The PDK used here is ASAP7 with modified .lib files: the timing, capacitance and power values were changed, while the .lef, .gds and wire RC files are unchanged. All results below are for the modified .lib, and differ from what the original PDK gives.

### config.mk
export PLATFORM = asap7
export DESIGN_NAME = if_fetch_unit
export DESIGN_NICKNAME = d
export VERILOG_FILES = /design/src/rtl/riscv_pipe_pkg.sv /design/src/rtl/fetch_buffer.sv /design/src/rtl/if_fetch_unit.sv
export SDC_FILE = /design/constraint.sdc
export NUM_CORES = 1
export LEC_CHECK = 0
export BC_NLDM_LIB_FILES = /design/modified/asap7sc7p5t_AO_RVT_FF_nldm_211120.lib /design/modified/asap7sc7p5t_INVBUF_RVT_FF_nldm_220122.lib /design/modified/asap7sc7p5t_OA_RVT_FF_nldm_211120.lib /design/modified/asap7sc7p5t_SIMPLE_RVT_FF_nldm_211120.lib /design/modified/asap7sc7p5t_SEQ_RVT_FF_nldm_220123.lib
export BUFFER_PORTS_ARGS = -buffer_cell BUFx4_ASAP7_75t_R
export CORE_MARGIN = 2
export CORE_UTILIZATION = 52
export CORNER = BC
export DETAILED_ROUTE_END_ITERATION = 10
export PLACE_DENSITY = 0.89
export SLEW_MARGIN = 20
export SYNTH_ARGS = -nofsm -noshare
export SYNTH_HDL_FRONTEND = slang
export SYNTH_SLANG_ARGS = --single-unit
export TNS_END_PERCENT = 1
### constraint.sdc
# times in ps, capacitances in fF
create_clock -name clk -period 225 [get_ports clk]
set_input_delay 11.25 -clock clk [delete_from_list [all_inputs] [get_ports clk]]
set_output_delay 11.25 -clock clk [all_outputs]
set_load 5 [all_outputs]
### src/rtl/riscv_pipe_pkg.sv
// Shared types and defaults for the RISC-V pipeline front end.
// Latency: n/a (types and constants only).
// Backpressure: n/a.
package riscv_pipe_pkg;

    localparam logic [31:0] DEFAULT_RESET_PC     = 32'h0000_0000;
    localparam logic [31:0] DEFAULT_BUBBLE_INSTR = 32'h0000_0000;

    // IDLE: nothing outstanding, WAIT: live request outstanding,
    // KILL: outstanding request whose response is to be discarded.
    typedef enum logic [1:0] {
        IDLE = 2'd0,
        WAIT = 2'd1,
        KILL = 2'd2
    } fetch_state_t;

    typedef struct packed {
        logic [31:0] instr;
        logic [31:0] pc;
    } fetch_entry_t;

endpackage

### src/rtl/fetch_buffer.sv
// Two-entry FIFO of fetched {instr, pc} pairs; head is combinational from entry 0.
// Latency: a push is visible at head the cycle after it is written.
// Backpressure: pop is gated by the consumer; push into a full FIFO without a pop is ignored; clear wins.
// Ports: clk, rst (async active-low), push/push_entry, pop, clear, count (0..2), head.
import riscv_pipe_pkg::*;

module fetch_buffer (
    input  logic         clk,
    input  logic         rst,
    input  logic         push,
    input  fetch_entry_t push_entry,
    input  logic         pop,
    input  logic         clear,
    output logic [1:0]   count,
    output fetch_entry_t head
);

    fetch_entry_t entry0;
    fetch_entry_t entry1;
    logic         pop_ok;
    logic         push_ok;

    assign pop_ok  = pop & (count != 2'd0);
    // A push into a full buffer is only legal when the head leaves the same cycle.
    assign push_ok = push & ((count != 2'd2) | pop_ok);
    assign head    = entry0;

    always_ff @(posedge clk or negedge rst) begin
        if (!rst) begin
            count  <= 2'd0;
            entry0 <= '0;
            entry1 <= '0;
        end else if (clear) begin
            count <= 2'd0;
        end else begin
            case ({push_ok, pop_ok})
                2'b01: begin
                    entry0 <= entry1;
                    count  <= count - 2'd1;
                end
                2'b10: begin
                    if (count == 2'd0) begin
                        entry0 <= push_entry;
                    end else begin
                        entry1 <= push_entry;
                    end
                    count <= count + 2'd1;
                end
                2'b11: begin
                    // Occupancy unchanged; shift and refill behind the new head.
                    if (count == 2'd1) begin
                        entry0 <= push_entry;
                    end else begin
                        entry0 <= entry1;
                        entry1 <= push_entry;
                    end
                end
                default: begin
                end
            endcase
        end
    end

endmodule

### src/rtl/if_fetch_unit.sv
// Instruction fetch: PC register, single-outstanding imem request FSM, 2-deep instruction buffer.
// Latency: grant to INSTR_IF = memory response latency + 1 cycle; 1 instr/cycle with 1-cycle memory.
// Backpressure: stall_IF_ID holds the head; fetch stops once buffered + outstanding reaches 2.
// Ports: clk, rst (async active-low); stall_IF_ID, redirect_valid/redirect_pc from the pipeline;
//        imem_req/imem_addr/imem_gnt/imem_rvalid/imem_rdata to instruction memory;
//        INSTR_IF/PC_IF to the IF/ID register (bubble / 0 when empty).
import riscv_pipe_pkg::*;

module if_fetch_unit #(
    parameter logic [31:0] RESET_PC     = DEFAULT_RESET_PC,
    parameter logic [31:0] BUBBLE_INSTR = DEFAULT_BUBBLE_INSTR
) (
    input  logic        clk,
    input  logic        rst,
    input  logic        stall_IF_ID,
    input  logic        redirect_valid,
    input  logic [31:0] redirect_pc,
    output logic        imem_req,
    output logic [31:0] imem_addr,
    input  logic        imem_gnt,
    input  logic        imem_rvalid,
    input  logic [31:0] imem_rdata,
    output logic [31:0] INSTR_IF,
    output logic [31:0] PC_IF
);

    fetch_state_t state;
    logic [31:0]  pc_q;
    logic [31:0]  req_pc;

    logic [1:0]   buf_count;
    fetch_entry_t buf_head;
    fetch_entry_t push_entry;
    logic         buf_nonempty;
    logic         consume;
    logic         arrive;
    logic         grant;
    logic [2:0]   occ_next;
    logic         unused_redirect_lsbs;

    assign unused_redirect_lsbs = ^redirect_pc[1:0];

    assign buf_nonempty = (buf_count != 2'd0);
    assign consume      = buf_nonempty & ~stall_IF_ID & ~redirect_valid;
    // Responses in KILL (stale) or IDLE (protocol violation) never reach the buffer.
    assign arrive       = imem_rvalid & (state == WAIT);
    assign occ_next     = {1'b0, buf_count} - {2'b00, consume} + {2'b00, arrive};

    // A new request may go out when the previous one is finished (IDLE) or finishing
    // this cycle (rvalid), and only if the buffer can still absorb its response.
    // Deliberately independent of imem_gnt.
    assign imem_req  = ~redirect_valid & ((state == IDLE) | imem_rvalid) & (occ_next <= 3'd1);
    assign imem_addr = pc_q;
    assign grant     = imem_req & imem_gnt;

    assign push_entry = '{instr: imem_rdata, pc: req_pc};

    fetch_buffer u_fetch_buffer (
        .clk        (clk),
        .rst        (rst),
        .push       (arrive),
        .push_entry (push_entry),
        .pop        (consume),
        .clear      (redirect_valid),
        .count      (buf_count),
        .head       (buf_head)
    );

    assign INSTR_IF = buf_nonempty ? buf_head.instr : BUBBLE_INSTR;
    assign PC_IF    = buf_nonempty ? buf_head.pc    : 32'h0000_0000;

    always_ff @(posedge clk or negedge rst) begin
        if (!rst) begin
            state  <= IDLE;
            pc_q   <= RESET_PC;
            req_pc <= RESET_PC;
        end else if (redirect_valid) begin
            pc_q <= {redirect_pc[31:2], 2'b00};
            // Any request still in flight (live or already killed) must have its
            // response swallowed; one returning right now is simply dropped.
            if ((state != IDLE) && !imem_rvalid) begin
                state <= KILL;
            end else begin
                state <= IDLE;
            end
        end else if (grant) begin
            req_pc <= pc_q;
            pc_q   <= pc_q + 32'd4;
            state  <= WAIT;
        end else if (imem_rvalid) begin
            state <= IDLE;
        end
    end

endmodule

### asap7_excerpts/config.mk
# Some lines of asap7/config.mk
# The design's config.mk overrides what is set with ?=.
export DONT_USE_CELLS          = *x1p*_ASAP7* *xp*_ASAP7*
export DONT_USE_CELLS          += SDF* ICG*
export PLACE_DENSITY ?= 0.60
export MIN_ROUTING_LAYER       ?= M2
export MIN_CLK_ROUTING_LAYER   ?= M4
export MAX_ROUTING_LAYER       ?= M7
### asap7_excerpts/tech.lef
# Some lines of asap7/lef/asap7_tech_1x_201209.lef
LAYER M1
  TYPE ROUTING ;
  DIRECTION VERTICAL ;
  PITCH 0.036 ;
  WIDTH 0.018 ;
END M1
LAYER M2
  TYPE ROUTING ;
  DIRECTION HORIZONTAL ;
  WIDTH 0.018 ;
  PITCH 0.045 0.036 ;
END M2
LAYER M3
  TYPE ROUTING ;
  DIRECTION VERTICAL ;
  PITCH 0.036 ;
  WIDTH 0.018 ;
END M3
LAYER M4
  TYPE ROUTING ;
  DIRECTION HORIZONTAL ;
  PITCH 0.048 ;
  WIDTH 0.024 ;
END M4
LAYER M5
  TYPE ROUTING ;
  DIRECTION VERTICAL ;
  PITCH 0.048 ;
  WIDTH 0.024 ;
END M5
LAYER M6
  TYPE ROUTING ;
  DIRECTION HORIZONTAL ;
  PITCH 0.064 ;
  WIDTH 0.032 ;
END M6
LAYER M7
  TYPE ROUTING ;
  DIRECTION VERTICAL ;
  PITCH 0.064 ;
  WIDTH 0.032 ;
  TYPE ROUTING ;
  DIRECTION VERTICAL ;
END M7
# Some lines of asap7/lef/asap7sc7p5t_28_R_1x_220121a.lef
SITE asap7sc7p5t
  CLASS CORE ;
  SIZE 0.054 BY 0.270 ;
END asap7sc7p5t
### asap7_excerpts/setRC.tcl
# Some lines of asap7/setRC.tcl
# Resistance in kohm and capacitance in fF, per um of wire. Final timing uses extracted values instead.
set_layer_rc -layer M2 -resistance 4.62311E-02 -capacitance 1.84542E-01
set_layer_rc -layer M3 -resistance 3.63251E-02 -capacitance 1.53955E-01
set_layer_rc -layer M4 -resistance 2.03083E-02 -capacitance 1.89434E-01
set_layer_rc -layer M5 -resistance 1.93005E-02 -capacitance 1.71593E-01
set_layer_rc -layer M6 -resistance 1.18619E-02 -capacitance 1.76146E-01
set_layer_rc -layer M7 -resistance 1.25311E-02 -capacitance 1.47030E-01
set_wire_rc -signal -resistance 3.23151E-02 -capacitance 1.73323E-01
set_wire_rc -clock -resistance 5.13971E-02 -capacitance 1.44549E-01
### asap7_excerpts/modified/cells.lib
/* Modified .lib (not the original ASAP7 values) */
/* Excerpt of the modified library that the flow read. It holds, for a selection of cell families,
   the type with the most instances after synthesis of run 1. It also covers part of the worst setup
   path after synthesis of run 1. Delay tables are given for some arcs of that path, cut to the rows
   and columns near its slews and loads. Further tables are examples, with their first few index
   points only. All files have the units and conditions of the first. Other cells, attributes and
   tables are omitted. */
/* /design/modified/asap7sc7p5t_AO_RVT_FF_nldm_211120.lib (modified) */
library (asap7sc7p5t_AO_RVT_FF_nldm_211120) {
  delay_model : table_lookup;
  capacitive_load_unit (1,ff);
  leakage_power_unit : "1pW";
  time_unit : "1ps";
  voltage_unit : "1V";
  nom_voltage : 0.77;
  lu_table_template (delay_template_7x7_x1) {
    variable_1 : input_net_transition;
    variable_2 : total_output_net_capacitance;
  }
  power_lut_template (power_template_7x7_x1) {
    variable_1 : input_transition_time;
    variable_2 : total_output_net_capacitance;
  }
  cell (AO21x1_ASAP7_75t_R) {
    area : 0.08748;
    leakage_power () {
      value : 104.979;
    }
    pin (Y) {
      direction : output;
      function : "(A1 * A2) + (B)";
      timing () {
        related_pin : "A1";
        timing_sense : positive_unate;
        timing_type : combinational;
        cell_rise (delay_template_7x7_x1) {
          index_1 ("5, 10, 20");
          index_2 ("0.72, 1.44");
          values ( \
            "11.4441, 13.5553", \
            "12.259, 14.3736", \
            "13.6081, 15.7615" \
          );
        }
      }
      internal_power () {
        related_pin : "B";
        when : "(!A1 * !A2)";
        rise_power (power_template_7x7_x1) {
          index_1 ("5, 10");
          index_2 ("0.72, 1.44, 2.88");
          values ( \
            "0.135774, 0.142161, 0.1477", \
            "0.129254, 0.13451, 0.140244" \
          );
        }
      }
    }
    pin (A1) {
      direction : input;
      capacitance : 0.694409;
    }
    pin (A2) {
      direction : input;
      capacitance : 0.710274;
    }
    pin (B) {
      direction : input;
      capacitance : 0.710599;
    }
  }
}
/* /design/modified/asap7sc7p5t_INVBUF_RVT_FF_nldm_220122.lib (modified) */
library (asap7sc7p5t_INVBUF_RVT_FF_nldm_211120) {
  lu_table_template (delay_template_7x7_x1) {
    variable_1 : input_net_transition;
    variable_2 : total_output_net_capacitance;
  }
  cell (BUFx12f_ASAP7_75t_R) {
    area : 0.26244;
    pin (Y) {
      direction : output;
      function : "A";
      timing () {
        related_pin : "A";
        timing_sense : positive_unate;
        timing_type : combinational;
        cell_rise (delay_template_7x7_x1) {
          index_1 ("5, 10, 20");
          index_2 ("11.52, 23.04");
          values ( \
            "13.9015, 17.1807", \
            "15.4483, 18.7247", \
            "18.0081, 21.2983" \
          );
        }
      }
    }
    pin (A) {
      direction : input;
      capacitance : 2.28954;
    }
  }
  cell (BUFx2_ASAP7_75t_R) {
    area : 0.0729;
    leakage_power () {
      value : 157.431;
    }
    pin (Y) {
      direction : output;
      function : "A";
    }
    pin (A) {
      direction : input;
      capacitance : 0.507797;
    }
  }
  cell (BUFx3_ASAP7_75t_R) {
    area : 0.08748;
    pin (Y) {
      direction : output;
      function : "A";
      timing () {
        related_pin : "A";
        timing_sense : positive_unate;
        timing_type : combinational;
        cell_rise (delay_template_7x7_x1) {
          index_1 ("5, 10, 20");
          index_2 ("1.44, 2.88, 5.76, 11.52");
          values ( \
            "11.8311, 13.5361, 16.4919, 21.9129", \
            "13.3904, 15.0732, 18.0177, 23.4309", \
            "16.142, 17.8449, 20.8023, 26.1717" \
          );
        }
      }
    }
    pin (A) {
      direction : input;
      capacitance : 0.610291;
    }
  }
  cell (INVx1_ASAP7_75t_R) {
    area : 0.04374;
    leakage_power () {
      value : 38.4871;
    }
    pin (Y) {
      direction : output;
      function : "!A";
    }
    pin (A) {
      direction : input;
      capacitance : 0.683716;
    }
  }
  cell (INVx2_ASAP7_75t_R) {
    area : 0.05832;
    pin (Y) {
      direction : output;
      function : "!A";
      timing () {
        related_pin : "A";
        timing_sense : negative_unate;
        timing_type : combinational;
        cell_rise (delay_template_7x7_x1) {
          index_1 ("5, 10, 20");
          index_2 ("1.44, 2.88, 5.76");
          values ( \
            "5.23354, 7.31358, 11.4529", \
            "6.71687, 9.12632, 13.1935", \
            "8.83708, 12.0513, 16.9476" \
          );
        }
      }
    }
    pin (A) {
      direction : input;
      capacitance : 1.32045;
    }
  }
}
/* /design/modified/asap7sc7p5t_OA_RVT_FF_nldm_211120.lib (modified) */
library (asap7sc7p5t_OA_RVT_FF_nldm_211120) {
  lu_table_template (delay_template_7x7_x1) {
    variable_1 : input_net_transition;
    variable_2 : total_output_net_capacitance;
  }
  cell (OA211x2_ASAP7_75t_R) {
    area : 0.11664;
    leakage_power () {
      value : 120.857;
    }
    pin (Y) {
      direction : output;
      function : "(A1 * B * C) + (A2 * B * C)";
      timing () {
        related_pin : "A1";
        timing_sense : positive_unate;
        timing_type : combinational;
        cell_rise (delay_template_7x7_x1) {
          index_1 ("5, 10, 20, 40");
          index_2 ("2.88, 5.76, 11.52");
          values ( \
            "31.3633, 38.0807, 49.8147", \
            "33.2302, 39.9798, 51.7178", \
            "37.1797, 43.904, 55.6503", \
            "43.5656, 50.37, 62.1508" \
          );
        }
      }
    }
    pin (A1) {
      direction : input;
      capacitance : 0.627753;
    }
    pin (A2) {
      direction : input;
      capacitance : 0.661686;
    }
    pin (B) {
      direction : input;
      capacitance : 0.50694;
    }
    pin (C) {
      direction : input;
      capacitance : 0.518823;
    }
  }
}
/* /design/modified/asap7sc7p5t_SIMPLE_RVT_FF_nldm_211120.lib (modified) */
library (asap7sc7p5t_SIMPLE_RVT_FF_nldm_250407) {
  lu_table_template (delay_template_7x7) {
    variable_1 : input_net_transition;
    variable_2 : total_output_net_capacitance;
  }
  power_lut_template (power_template_7x7) {
    variable_1 : input_transition_time;
    variable_2 : total_output_net_capacitance;
  }
  cell (AND2x2_ASAP7_75t_R) {
    area : 0.08748;
    cell_leakage_power : 119.72;
    leakage_power () {
      value : 119.72;
    }
    pin (Y) {
      direction : output;
      function : "(A * B)";
    }
    pin (A) {
      direction : input;
      capacitance : 0.51463;
    }
    pin (B) {
      direction : input;
      capacitance : 0.52508;
    }
  }
  cell (AND3x1_ASAP7_75t_R) {
    area : 0.08748;
    pin (Y) {
      direction : output;
      function : "(A * B * C)";
      timing () {
        related_pin : "B";
        timing_sense : positive_unate;
        timing_type : combinational;
        cell_rise (delay_template_7x7) {
          index_1 ("10, 20");
          index_2 ("0.72, 1.44, 2.88");
          values ( \
            "24.6289, 28.2387, 34.4288", \
            "27.2152, 30.8451, 37.0477" \
          );
        }
      }
    }
    pin (A) {
      direction : input;
      capacitance : 0.594523;
    }
    pin (B) {
      direction : input;
      capacitance : 0.557327;
    }
    pin (C) {
      direction : input;
      capacitance : 0.587329;
    }
  }
  cell (NAND2x1_ASAP7_75t_R) {
    area : 0.08748;
    cell_leakage_power : 88.3576;
    leakage_power () {
      value : 88.3576;
    }
    pin (Y) {
      direction : output;
      function : "(!A) + (!B)";
      timing () {
        related_pin : "A";
        timing_sense : negative_unate;
        timing_type : combinational;
        cell_rise (delay_template_7x7) {
          index_1 ("5, 10");
          index_2 ("0.72, 1.44, 2.88");
          values ( \
            "8.84063, 11.1232, 15.5602", \
            "10.7091, 13.0053, 17.4726" \
          );
        }
      }
      internal_power () {
        related_pin : "B";
        rise_power (power_template_7x7) {
          index_1 ("5, 10, 20");
          index_2 ("0.72, 1.44, 2.88");
          values ( \
            "0.32892, 0.359616, 0.387702", \
            "0.299994, 0.326626, 0.357603", \
            "0.289768, 0.3057, 0.327075" \
          );
        }
      }
    }
    pin (A) {
      direction : input;
      capacitance : 1.35951;
    }
    pin (B) {
      direction : input;
      capacitance : 1.36149;
    }
  }
  cell (NOR2x1_ASAP7_75t_R) {
    area : 0.08748;
    cell_leakage_power : 45.8729;
    leakage_power () {
      value : 45.8729;
    }
    pin (Y) {
      direction : output;
      function : "(!A * !B)";
      timing () {
        related_pin : "A";
        timing_sense : negative_unate;
        timing_type : combinational;
        cell_rise (delay_template_7x7) {
          index_1 ("5, 10");
          index_2 ("0.72, 1.44");
          values ( \
            "6.45256, 8.24906", \
            "7.61158, 9.46542" \
          );
        }
      }
    }
    pin (A) {
      direction : input;
      capacitance : 1.10033;
    }
    pin (B) {
      direction : input;
      capacitance : 1.11523;
    }
  }
  cell (OR2x2_ASAP7_75t_R) {
    area : 0.08748;
    pin (Y) {
      direction : output;
      function : "(A) + (B)";
      timing () {
        related_pin : "A";
        timing_sense : positive_unate;
        timing_type : combinational;
        cell_rise (delay_template_7x7) {
          index_1 ("10, 20, 40");
          index_2 ("1.44, 2.88");
          values ( \
            "15.8444, 18.1936", \
            "18.7859, 21.135", \
            "23.0483, 25.4439" \
          );
        }
      }
    }
    pin (A) {
      direction : input;
      capacitance : 0.505225;
    }
    pin (B) {
      direction : input;
      capacitance : 0.503397;
    }
  }
  cell (OR3x1_ASAP7_75t_R) {
    area : 0.08748;
    cell_leakage_power : 115.035;
    leakage_power () {
      value : 115.035;
    }
    pin (Y) {
      direction : output;
      function : "(A) + (B) + (C)";
    }
    pin (A) {
      direction : input;
      capacitance : 0.575252;
    }
    pin (B) {
      direction : input;
      capacitance : 0.539605;
    }
    pin (C) {
      direction : input;
      capacitance : 0.568716;
    }
  }
  cell (TIEHIx1_ASAP7_75t_R) {
    area : 0.04374;
    cell_leakage_power : 0.959979;
    leakage_power () {
      value : 0.959979;
    }
    pin (H) {
      direction : output;
      function : "1";
    }
  }
  cell (XNOR2x2_ASAP7_75t_R) {
    area : 0.16038;
    cell_leakage_power : 171.345;
    leakage_power () {
      value : 171.345;
    }
    pin (Y) {
      direction : output;
      function : "(A * B) + (!A * !B)";
      timing () {
        related_pin : "A";
        timing_sense : non_unate;
        timing_type : combinational;
        cell_rise (delay_template_7x7) {
          index_1 ("5, 10, 20");
          index_2 ("1.44, 2.88, 5.76");
          values ( \
            "25.5044, 28.2933, 33.3004", \
            "26.9256, 29.7211, 34.7231", \
            "29.4129, 32.2048, 37.2198" \
          );
        }
      }
    }
    pin (A) {
      direction : input;
      capacitance : 1.00648;
    }
    pin (B) {
      direction : input;
      capacitance : 0.943336;
    }
  }
}
/* /design/modified/asap7sc7p5t_SEQ_RVT_FF_nldm_220123.lib (modified) */
library (asap7sc7p5t_SEQ_RVT_FF_nldm_220123) {
  lu_table_template (delay_template_7x7) {
    variable_1 : input_net_transition;
    variable_2 : total_output_net_capacitance;
  }
  power_lut_template (passive_power_template_7x1) {
    variable_1 : input_transition_time;
  }
  cell (DFFASRHQNx1_ASAP7_75t_R) {
    area : 0.37908;
    leakage_power () {
      value : 333.674;
    }
    pin (QN) {
      direction : output;
      function : "IQN";
      timing () {
        related_pin : "CLK";
        timing_sense : non_unate;
        timing_type : rising_edge;
        cell_fall (delay_template_7x7) {
          index_1 ("5, 10");
          index_2 ("1.44, 2.88");
          values ( \
            "35.9922, 41.6134", \
            "37.3603, 42.9821" \
          );
        }
      }
    }
    pin (CLK) {
      direction : input;
      capacitance : 0.457868;
      internal_power () {
        when : "(!D * !RESETN * !SETN * !QN)";
        rise_power (passive_power_template_7x1) {
          index_1 ("5, 10, 20");
          values ( \
            "0.5352, 0.527456, 0.519955" \
          );
        }
      }
    }
    pin (D) {
      direction : input;
      capacitance : 0.56732;
    }
    pin (RESETN) {
      direction : input;
      capacitance : 0.730647;
    }
    pin (SETN) {
      direction : input;
      capacitance : 1.05966;
    }
    ff (IQN,IQNN) {
      clear : "!SETN";
      clocked_on : "CLK";
      next_state : "!D";
      preset : "!RESETN";
    }
  }
}
(results with the modified .lib)
* Use of the excerpt's cells after synthesis of run 1 *
cells by type
  cell                           number  area (µm²)
  DFFASRHQNx1                    188     71.267
  NAND2x1                        124     10.848
  INVx1                          108     4.724
  AO21x1                         107     9.360
  NOR2x1                         106     9.273
  OA211x2                        65      7.582
  BUFx2                          55      4.010
  OR3x1                          18      1.575
  AND2x2                         12      1.050
  BUFx3                          12      1.050
  OR2x2                          8       0.700
  AND3x1                         5       0.437
  INVx2                          3       0.175
  XNOR2x2                        2       0.321
  BUFx12f                        1       0.262
  TIEHIx1                        1       0.044
  types not in the excerpt (21)  168     19.421
  total                          983     142.097

* Worst setup path after synthesis of run 1, arc by arc *
No wires, ideal clock.

launch
  kind = reg-to-reg
  launch clock arrival = 0.0 ps

arc by arc
  cell         timing arc  edges         input slew (ps)  load capacitance (fF)  arc delay (ps)  arrival at the output (ps)
  DFFASRHQNx1  CLK -> QN   rise -> fall  0.0              1.86                   36.3            36.3
  INVx2        A -> Y      fall -> rise  19.0             3.92                   13.5            49.8
  AND3x1       B -> Y      rise -> rise  17.1             1.17                   28.7            78.5
  BUFx6f       A -> Y      rise -> rise  16.7             6.68                   17.0            95.4
  OA211x2      A1 -> Y     rise -> rise  10.5             3.88                   35.8            131.2
  OR2x2        A -> Y      rise -> rise  24.6             0.61                   18.4            149.6
  BUFx3        A -> Y      rise -> rise  6.0              4.02                   15.0            164.6
  BUFx12f      A -> Y      rise -> rise  11.5             11.67                  15.9            180.5
  BUFx3        A -> Y      rise -> rise  10.8             7.52                   19.9            200.4
  OA21x2       A2 -> Y     rise -> rise  18.5             0.57                   24.5            224.9

at the end point
  arrival = 224.9 ps
  data required time = 211.7 ps
  setup slack = -13.2 ps

(results with the modified .lib)
==> metrics, run 1 <==
post-synthesis cell area=142 um2; IO Port Bufs=160; total core area=267 um2; CTS tree=done; Comb power frac=25.1%; Int Pwr=4.23 mW; final critical-path required period=248 ps; Synth async-reset ratio=100%; Critical Path RT=214 ps; final hold slack=2.92 ps; clock power share=20.5%; Leak=165 nW; share of layout cells above drive strength 1=41.7%; RSZ-0062 raised after global routing=true; Synth cell types=37; Synth area leader=DFFASRHQNx1; Final ANT Viol Nets=0; status=finished with violations; final critical-path share of the clock period=110%; detailed-placement wirelength estimate=2.29 mm; clk_skew=4.95 ps; Die Ht=20.5 um; Max VDD drop=21,100 uV; Initial DRC Count=473; Die X=20.5 um; Ys Warns=1; deepest clock path buffer count=2; Area Growth Syn to Fin=37.8%; vias=11,626; Arr. time, crit path=237 ps; largest net degree at the start of global routing=63; commonest cells after routing, fill and taps aside=193 x BUFx2, 188 x DFFASRHQNx1, 188 x TIEHIx1; PD cells=29,100 nW/um2; Slew HR=49.5%; Slew @ Worst Pin=162 ps; Clock Tree Root=BUFx4; DRC=0; setup slack after layout=-22.9 ps; sequential area share after synthesis=50.2%; Starting Density=53.3%; worst reg-to-reg path cell count=7; CTS H-Tree Depth=4; gr ovfl total=0; Simple-Gate Fraction of Synth Area=19.0%; Synth top area share=50.2%; final hold vios=0; Routed WL=3.52 mm; dominant synthesized flop cell=DFFASRHQNx1; Row Count=60; vias per inst=6.88; CTS Sinks=188; die area=421 um2; fmax=4.03 GHz; largest family of logic cells by synthesized area=compound AO/OA/AOI/OAI gates; sw power=1.47 mW; first-pass GRT wire length=5.50 mm; CP Capture Type=output pin; routed len/inst=2.09 um; Sw Share=25.8%; final setup vio count=135; commonest non-fill, non-tap cell in the layout=BUFx2; vias in the first global route=10,489; CP max FO=6; final net count=1,626; GP Congestion=0.551; Top Ports=167; Post-Syn Instances=983; Worst Hold Depth=4; Inserted Clock Buffers=17; adder-cell share of the synthesized area=0%; worst hold path type=in -> reg; CTS clock-pin slew for the worst setup and hold paths=14 ps; Clock Latency Late Sink=64 ps; Compound-Gate Fraction of Synth Area=22.4%; Reg power frac=54.4%; Seq cells post-synth=188; Synth Area per Inst=0.145 um2; Critical Path Source Type=register; largest cells by area after synthesis=DFFASRHQNx1 50%, NAND2x1 7.6%, AO21x1 6.6%; Final Slew Violations=0; Overall Global Routing Usage=9.71%; violated checks=setup timing; post-synthesis xor/xnor area fraction=0.349%; diodes inserted=0; TritonRoute pass-1 iters=4; CP Class=reg -> out; max cap viols=0; Sum Neg Setup Slack=-1037 ps
==> critical path: stages, from the launching register on <==
cell	delay (ps)
DFFASRHQNx1	38
BUFx6f	17
INVx3	6
AO31x2	13
OA211x2	36
BUFx3	16
OR3x1	20
INVx1	11
BUFx6f	16
==> final cells by class <==
cell class / count / area [um2]
clock buffer: 17 / 3.37
clock inverter: 15 / 2.61
fill: 1066 / 71.0
inverter: 111 / 4.91
multi-input combinational: 605 / 60.2
sequential: 188 / 71.3
tap: 120 / 3.50
tie: 192 / 8.40
timing repair buffer: 441 / 41.6
==> power groups by stage <==
stage / Combinational, mW / Sequential (mW) / Clock [mW]
final: 1.43 / 3.10 / 1.17
after global routing: 1.49 / 3.12 / 1.21
after CTS: 1.40 / 3.09 / 1.17
after detailed placement: 1.29 / 3.14 / 0
after global placement: 1.27 / 3.12 / 0
after floorplan: 0.955 / 3.10 / 0
==> cells by family (layout without fill, tap and decap cells) <==
kind of cell              after synthesis  after routing
and+or+nand+nor                       300            300
other                                   2            192
buffers and inverters                 188            584
DFF                                   188            188
AOI/OAI and AO/OA                     302            302
xor gates and xnor gates                3              3
==> per-layer routing <==
layer | share of wire, % | global-route usage, % | wire (um)
M3 | 50 | 19.5 | 1750
M7 | 0 | 0 | 0
M2 | 33 | 22.8 | 1150
M5 | 3.1 | 2.39 | 110
M4 | 14 | 2.81 | 510
M6 | 0 | 0 | 0
==> sequential cells by signal, summed over array words and instances, names as in the netlist <==
register and count:
state 2, req_pc 30, imem_addr 30, u_fetch_buffer.count 2, u_fetch_buffer.entry1 62, u_fetch_buffer.head 62
==> per-stage QoR <==
stage          std cells  instance area [um2]  setup WS [ps]  power, mW  util (%)
2_1_floorplan       1173                  151          -8.74       4.05         -
3_3_place_gp        1453                  172         -0.551       4.39      64.6
3_5_place_dp        1453                  172          -2.87       4.42      64.6
4_1_cts             1677                  193          -22.1       5.66      72.5
5_1_grt             1689                  196          -31.4       5.82      73.4
6_report            1689                  196          -22.9       5.71      73.4
==> repair_timing <==
action                                  4_1_cts  5_1_grt
pin swaps                                     6       33
resized for setup                            49       34
setup buffers                                 8        2
hold endpoints to repair                    142        9
hold buffers                                184        9
endpoints found under the setup margin      118      229
cloned                                        0        1
==> Yosys cell counts, types with 3 or more instances <==
library cell	number
AND2x2	12
AND3x1	5
AND4x1	6
AO21x1	107
AO221x1	5
AO222x2	6
AO32x1	17
AOI21x1	35
BUFx2	55
BUFx3	12
BUFx4f	4
BUFx6f	4
DFFASRHQNx1	188
INVx1	108
INVx2	3
NAND2x1	124
NOR2x1	106
NOR3x1	3
OA211x2	65
OA21x2	62
OAI21x1	3
OR2x2	8
OR3x1	18
OR4x1	8
OR4x2	5
==> worst paths after layout <==
path | start | end | slack, ps
min in group asynchronous | rst | u_fetch_buffer.entry1[42]$_DFFE_PN0P_ | 12
max in group asynchronous | rst | u_fetch_buffer.entry1[31]$_DFFE_PN0P_ | 144
worst min-delay path | imem_rdata[1] | u_fetch_buffer.entry1[33]$_DFFE_PN0P_ | 3
worst max register to register | u_fetch_buffer.count[0]$_DFFE_PN0P_ | u_fetch_buffer.head[14]$_DFFE_PN0P_ | -15
worst min register to register | u_fetch_buffer.head[57]$_DFFE_PN0P_ | u_fetch_buffer.head[57]$_DFFE_PN0P_ | 37
worst max-delay path | u_fetch_buffer.count[1]$_DFFE_PN0P_ | imem_req | -23
No activity file was read; power rests on OpenSTA's default activity.
==> inputs of run 2 (changes only) <==
--- a/config.mk
+++ b/config.mk
@@ -7,7 +7,7 @@
 export LEC_CHECK = 0
 export BC_NLDM_LIB_FILES = /design/modified/asap7sc7p5t_AO_RVT_FF_nldm_211120.lib /design/modified/asap7sc7p5t_INVBUF_RVT_FF_nldm_220122.lib /design/modified/asap7sc7p5t_OA_RVT_FF_nldm_211120.lib /design/modified/asap7sc7p5t_SIMPLE_RVT_FF_nldm_211120.lib /design/modified/asap7sc7p5t_SEQ_RVT_FF_nldm_220123.lib
 export BUFFER_PORTS_ARGS = -buffer_cell BUFx4_ASAP7_75t_R
-export CORE_MARGIN = 2
+export CORE_MARGIN = 1.2
 export CORE_UTILIZATION = 52
 export CORNER = BC
 export DETAILED_ROUTE_END_ITERATION = 10
(results with the modified .lib)
==> run 2 against run 1 <==
The run still ends with setup timing unresolved. Clock power grew 10%. Clock-buffer cell count increased by 3. Hold slack worse by 2.6 ps. Via count shrank 2.3%.
==> metrics, run 2 (synthesis results as in run 1) <==
status=finished with violations; violated checks=setup timing; Critical Path Source Type=register; worst reg-to-reg path cell count=9; Overall Global Routing Usage=10.9%; Largest delay share family, worst path=buffers and inverters; GP Congestion=0.555; max layer used=M5; reg2reg start=u_fetch_buffer.count[1]$_DFFE_PN0P_; Arr. time, crit path=242 ps; TritonRoute pass-1 iters=4; first-pass GRT wire length=5.25 mm; Initial DRC Count=382; DRC=0; diodes inserted=0; fillcell total=1,019; R2R Setup Slk=-24 ps; Clock Tree Root=BUFx4; Top Ports=167; Worst Hold Launch=redirect_pc[16]; total core area=267 um2; Final ANT Viol Nets=0; Die X=18.9 um; commonest cells after routing, fill and taps aside=188 x DFFASRHQNx1, 188 x TIEHIx1, 182 x BUFx2; dpl ws=-1.71 ps; vias per inst=6.80; Slew HR=57.7%; routed len/inst=1.99 um; Worst Hold Depth=5; CTS Sinks=188; worst r2r dst=imem_addr[7]$_DFFE_PN0P_; DR WL M3=1.68 mm; CP max FO=3; die area=358 um2; share of layout cells above drive strength 1=41.1%; max cap viols=0; vias in the first global route=10,358; IO Port Bufs=160; CTS tree=done; CTS clock-pin slew for the worst setup and hold paths=17 ps; Routed WL=3.32 mm; RSZ-0062 raised after global routing=true; Min-Delay Endpoint=imem_addr[16]$_DFFE_PN0P_; Die Ht=18.9 um; Row Count=60; Max VDD drop=18,300 uV; most prevalent standard cell on the critical path=BUFx3; Final Slew Violations=0; routed wl M4=431 um; crit-path cells=BUFx3 -> OAI21x1 -> OA211x2 -> BUFx3 -> OR3x1 -> INVx2 -> BUFx6f; detailed-placement wirelength estimate=2.13 mm; Worst Path Buf+Inv=4; final setup vio count=195; setup slack after layout=-28.0 ps; Clock Latency Late Sink=64 ps; CTS H-Tree Depth=4; final critical-path share of the clock period=112%; largest net degree at the start of global routing=63; CP max-delay cell=DFFASRHQNx1; CP peak stage delay=44 ps; Slew @ Worst Pin=135 ps; Leak=164 nW; vias=11,358; fmax=3.95 GHz; final net count=1,608; Inserted Clock Buffers=17; Area Growth Syn to Fin=37.3%; Worst path depth=7; final hold vios=0; placed insts=1,447; Starting Density=53.3%; PD cells=29,800 nW/um2; clk_skew=5.72 ps; Layout Cells excl Fill=1,671; CP Capture Type=output pin; gr ovfl total=0; wl on M2=1.11 mm; final critical-path required period=253 ps; worst hold path type=in -> reg; deepest clock path buffer count=2; CP Class=reg -> out; Critical Path RT=214 ps
## run 2: cell count changes in the layout (fill, tap and decap cells not counted), sizes merged
| cell | change |
|---|---|
| INV | -3 |
| BUF | -15 |
## run 2: how the worst max path moves through the flow
stage	endpoint	start
finish	imem_req	u_fetch_buffer.count[1]$_DFFE_PN0P_
global route	imem_req	u_fetch_buffer.count[1]$_DFFE_PN0P_
CTS	imem_req	u_fetch_buffer.count[1]$_DFFE_PN0P_
detailed placement	u_fetch_buffer.head[56]$_DFFE_PN0P_	u_fetch_buffer.count[0]$_DFFE_PN0P_
global placement	imem_addr[31]$_DFFE_PN0P_	state[0]$_DFFE_PN0P_
floorplan	imem_addr[26]$_DFFE_PN0P_	imem_addr[2]$_DFFE_PN0P_
## run 2: layout make-up
cell class / instances / area [um2] / area share [%]
multi-input combinational: 605 / 60.1 / 30.8
tap: 120 / 3.50 / 1.79
inverter: 111 / 4.91 / 2.52
clock buffer: 20 / 4.16 / 2.13
timing repair buffer: 423 / 40.3 / 20.7
clock inverter: 12 / 2.38 / 1.22
sequential: 188 / 71.3 / 36.5
tie: 192 / 8.40 / 4.31
## run 2: power by group
part	internal [mW]	total, mW	switching [mW]
combinational	0.811	1.42	0.607
sequential	2.75	3.10	0.347
clock	0.784	1.29	0.509
total	4.35	5.81	1.46
## run 2: per-layer routing
metal  up-vias  GRT usage [%]
M4          98           2.52
M6           0              0
M1        4185              -
M3         982           22.4
M7           -              0
M5           0           2.49
M2        6093           26.0
## run 2: tightest hold or removal path, delay by kind of cell
family          cells  cell delay (ps)
compound gates      2               24
buf+inv             3               40
## run 2: timing repair
item                                    4_1_cts  5_1_grt
resized for setup                            61       21
setup buffers                                 5        4
hold buffers                                180        2
pin swaps                                     5        7
hold endpoints to repair                    137        2
cloned                                        0        1
endpoints found under the setup margin      153      241
## run 2: per-stage QoR
stage	cell area (um2)	hold WS [ps]	setup TNS [ps]	util, %	total power [mW]
after floorplan	151	-3.79	-514	-	4.05
after global placement	172	31.1	0	64.4	4.39
after detailed placement	172	31.2	-7.61	64.4	4.41
after CTS	194	0.0444	-1019	72.6	5.78
after global routing	195	0.00296	-3149	73.1	5.92
final	195	0.285	-2085	73.1	5.81
==> inputs of run 3 (changes only) <==
--- a/config.mk
+++ b/config.mk
@@ -8,11 +8,11 @@
 export BC_NLDM_LIB_FILES = /design/modified/asap7sc7p5t_AO_RVT_FF_nldm_211120.lib /design/modified/asap7sc7p5t_INVBUF_RVT_FF_nldm_220122.lib /design/modified/asap7sc7p5t_OA_RVT_FF_nldm_211120.lib /design/modified/asap7sc7p5t_SIMPLE_RVT_FF_nldm_211120.lib /design/modified/asap7sc7p5t_SEQ_RVT_FF_nldm_220123.lib
 export BUFFER_PORTS_ARGS = -buffer_cell BUFx4_ASAP7_75t_R
 export CORE_MARGIN = 1.2
-export CORE_UTILIZATION = 52
+export CORE_UTILIZATION = 62
 export CORNER = BC
 export DETAILED_ROUTE_END_ITERATION = 10
-export PLACE_DENSITY = 0.89
-export SLEW_MARGIN = 20
+export PLACE_DENSITY = 0.95
+export SLEW_MARGIN = 5
 export SYNTH_ARGS = -nofsm -noshare
 export SYNTH_HDL_FRONTEND = slang
 export SYNTH_SLANG_ARGS = --single-unit
==> constraint.sdc (replaced) <==
# times in ps, capacitances in fF
create_clock -name clk -period 293 [get_ports clk]
set_input_delay 14.65 -clock clk [delete_from_list [all_inputs] [get_ports clk]]
set_output_delay 14.65 -clock clk [all_outputs]
set_load 5 [all_outputs]
(results with the modified .lib)
==> run 3 against run 2 <==
The flow still finishes with violations (setup timing). Largest cell class unchanged. Cell count is 4.2% lower. Clock-buffer cell count stayed put. Critical path depth is 3 lower. Sequential share of layout area is 1.8 points higher. Total power is 23% lower. Hold slack better by 1.8 ps. Non-clock buffer count is 60 lower. Via count is 2.7% higher. Sequential cell count stayed put. Worst setup slack better by 11 ps. Final area is 4.8% lower.
==> metrics, run 3 (synthesis results as in run 1) <==
CTS tree=done; Overall Global Routing Usage=14.3%; Routed WL=3.56 mm; Slew @ Worst Pin=196 ps; final setup vio count=25; largest net degree at the start of global routing=63; vias=11,662; DRC=0; clk_skew=5.30 ps; max cap viols=0; violated checks=setup timing; clock power share=21.4%; Top Ports=167; Arr. time, crit path=295 ps; Initial DRC Count=415; diodes inserted=0; final net count=1,548; worst hold path type=in -> reg; CTS Sinks=188; CP max FO=62; placed insts=1,394; CP Capture Type=output pin; Reg power frac=53.8%; Die X=17.5 um; Final ANT Viol Nets=0; Clock Tree Root=BUFx4; Max VDD drop=8720 uV; routed len/inst=2.23 um; Area Growth Syn to Fin=30.7%; CP Class=reg -> out; Layout Cells excl Fill=1,600; Starting Density=63.5%; Slew HR=38.9%; CP peak stage delay=61 ps; CP max-delay cell=DFFASRHQNx1; crit-path cells=AND2x4 -> BUFx6f -> NOR2x1 -> BUFx4; final critical-path required period=310 ps; Sw Share=25.1%; postcts setup bufs=0; commonest cells after routing, fill and taps aside=188 x DFFASRHQNx1, 188 x TIEHIx1, 175 x BUFx2; GP Congestion=0.547; sw power=1.12 mW; TritonRoute pass-1 iters=4; first-pass GRT wire length=5.71 mm; PD cells=24,000 nW/um2; total core area=224 um2; final hold vios=0; deepest clock path buffer count=2; Clock Latency Late Sink=63 ps; CTS clock-pin slew for the worst setup and hold paths=14 ps; Worst Path Buf+Inv=2; Leak=145 nW; Die Ht=17.5 um; Final Slew Violations=0; detailed-placement wirelength estimate=2.05 mm; DP Area=167 um2; IO Port Bufs=160; share of layout cells above drive strength 1=38.0%; fmax=3.23 GHz; Largest delay share family, worst path=flip-flops; Critical Path RT=278 ps; Core Util, Final=83.0%; Int Pwr=3.33 mW; die area=308 um2; final instance area=186 um2; Critical Path Source Type=register; RSZ-0062 raised after global routing=false; Inserted Clock Buffers=17; gr ovfl total=0; final critical-path share of the clock period=106%; vias per inst=7.29; status=finished with violations; CTS H-Tree Depth=4; vias in the first global route=10,750; setup slack after layout=-16.6 ps; Comb power frac=24.8%; Row Count=55
run 3: power by group through the flow:
stage                     Clock (mW)  Combinational, mW  Sequential [mW]
after global placement             0              0.928             2.41
after floorplan                    0              0.732             2.38
after detailed placement           0              0.941             2.42
after CTS                      0.950               1.08             2.38
final                          0.954               1.11             2.39
after global routing           0.981               1.14             2.41
run 3: layout make-up:
type,instances,area [um2]
tie,192,8.40
clock inverter,11,1.46
fill,768,38.0
multi-input combinational,605,59.6
tap,110,3.21
timing repair buffer,363,32.7
inverter,111,4.90
sequential,188,71.3
clock buffer,20,4.16
run 3: worst reg2reg max path: cells and delay by family, from the launching register on:
kind / cells / stage delay, ps
AO/OA/AOI/OAI: 3 / 82
AND/OR/NAND/NOR: 2 / 77
buffers and inverters: 3 / 63
flip-flops: 1 / 56
run 3: final timing paths:
path                                                          start                                   to  slack (ps)  cells past startpoint
worst max register to register  u_fetch_buffer.count[1]$_DFFE_PN0P_            imem_addr[28]$_DFFE_PN0P_           3                      8
worst min register to register  u_fetch_buffer.head[35]$_DFFE_PN0P_  u_fetch_buffer.head[35]$_DFFE_PN0P_          37                      1
worst min-delay path                                redirect_pc[27]            imem_addr[27]$_DFFE_PN0P_           2                      4
worst max-delay path            u_fetch_buffer.count[0]$_DFFE_PN0P_                         INSTR_IF[11]         -17                      4
min in group asynchronous                                       rst  u_fetch_buffer.head[42]$_DFFE_PN0P_           4                      4
max in group asynchronous                                       rst            imem_addr[22]$_DFFE_PN0P_         202                      5
run 3: stage by stage:
stage	power (mW)	hold slack [ps]	worst slack (ps)	TNS, ps
after floorplan	3.11	-0.394	54.8	0
after detailed placement	3.36	35.2	33.1	0
after global routing	4.53	0.298	4.05	0
after CTS	4.41	0.308	18.4	0
final	4.45	2.10	-16.6	-163
after global placement	3.33	34.4	37.2	0
run 3: repair_timing:
| action | 4_1_cts | 5_1_grt |
|---|---|---|
| endpoints found under the hold margin | 172 | 1 |
| gates resized for setup | 0 | 0 |
| hold buffers | 174 | 1 |
run 3: routing by layer:
metal	vias to the layer above	wire length (um)	track usage [%]	part of all wire, %
M1	4064	-	-	-
M2	6082	1030	31.8	29
M3	1349	1850	30.8	52
M4	165	548	3.49	15
M5	2	132	3.55	3.7
M6	0	0	0	0
M7	-	0	0	0
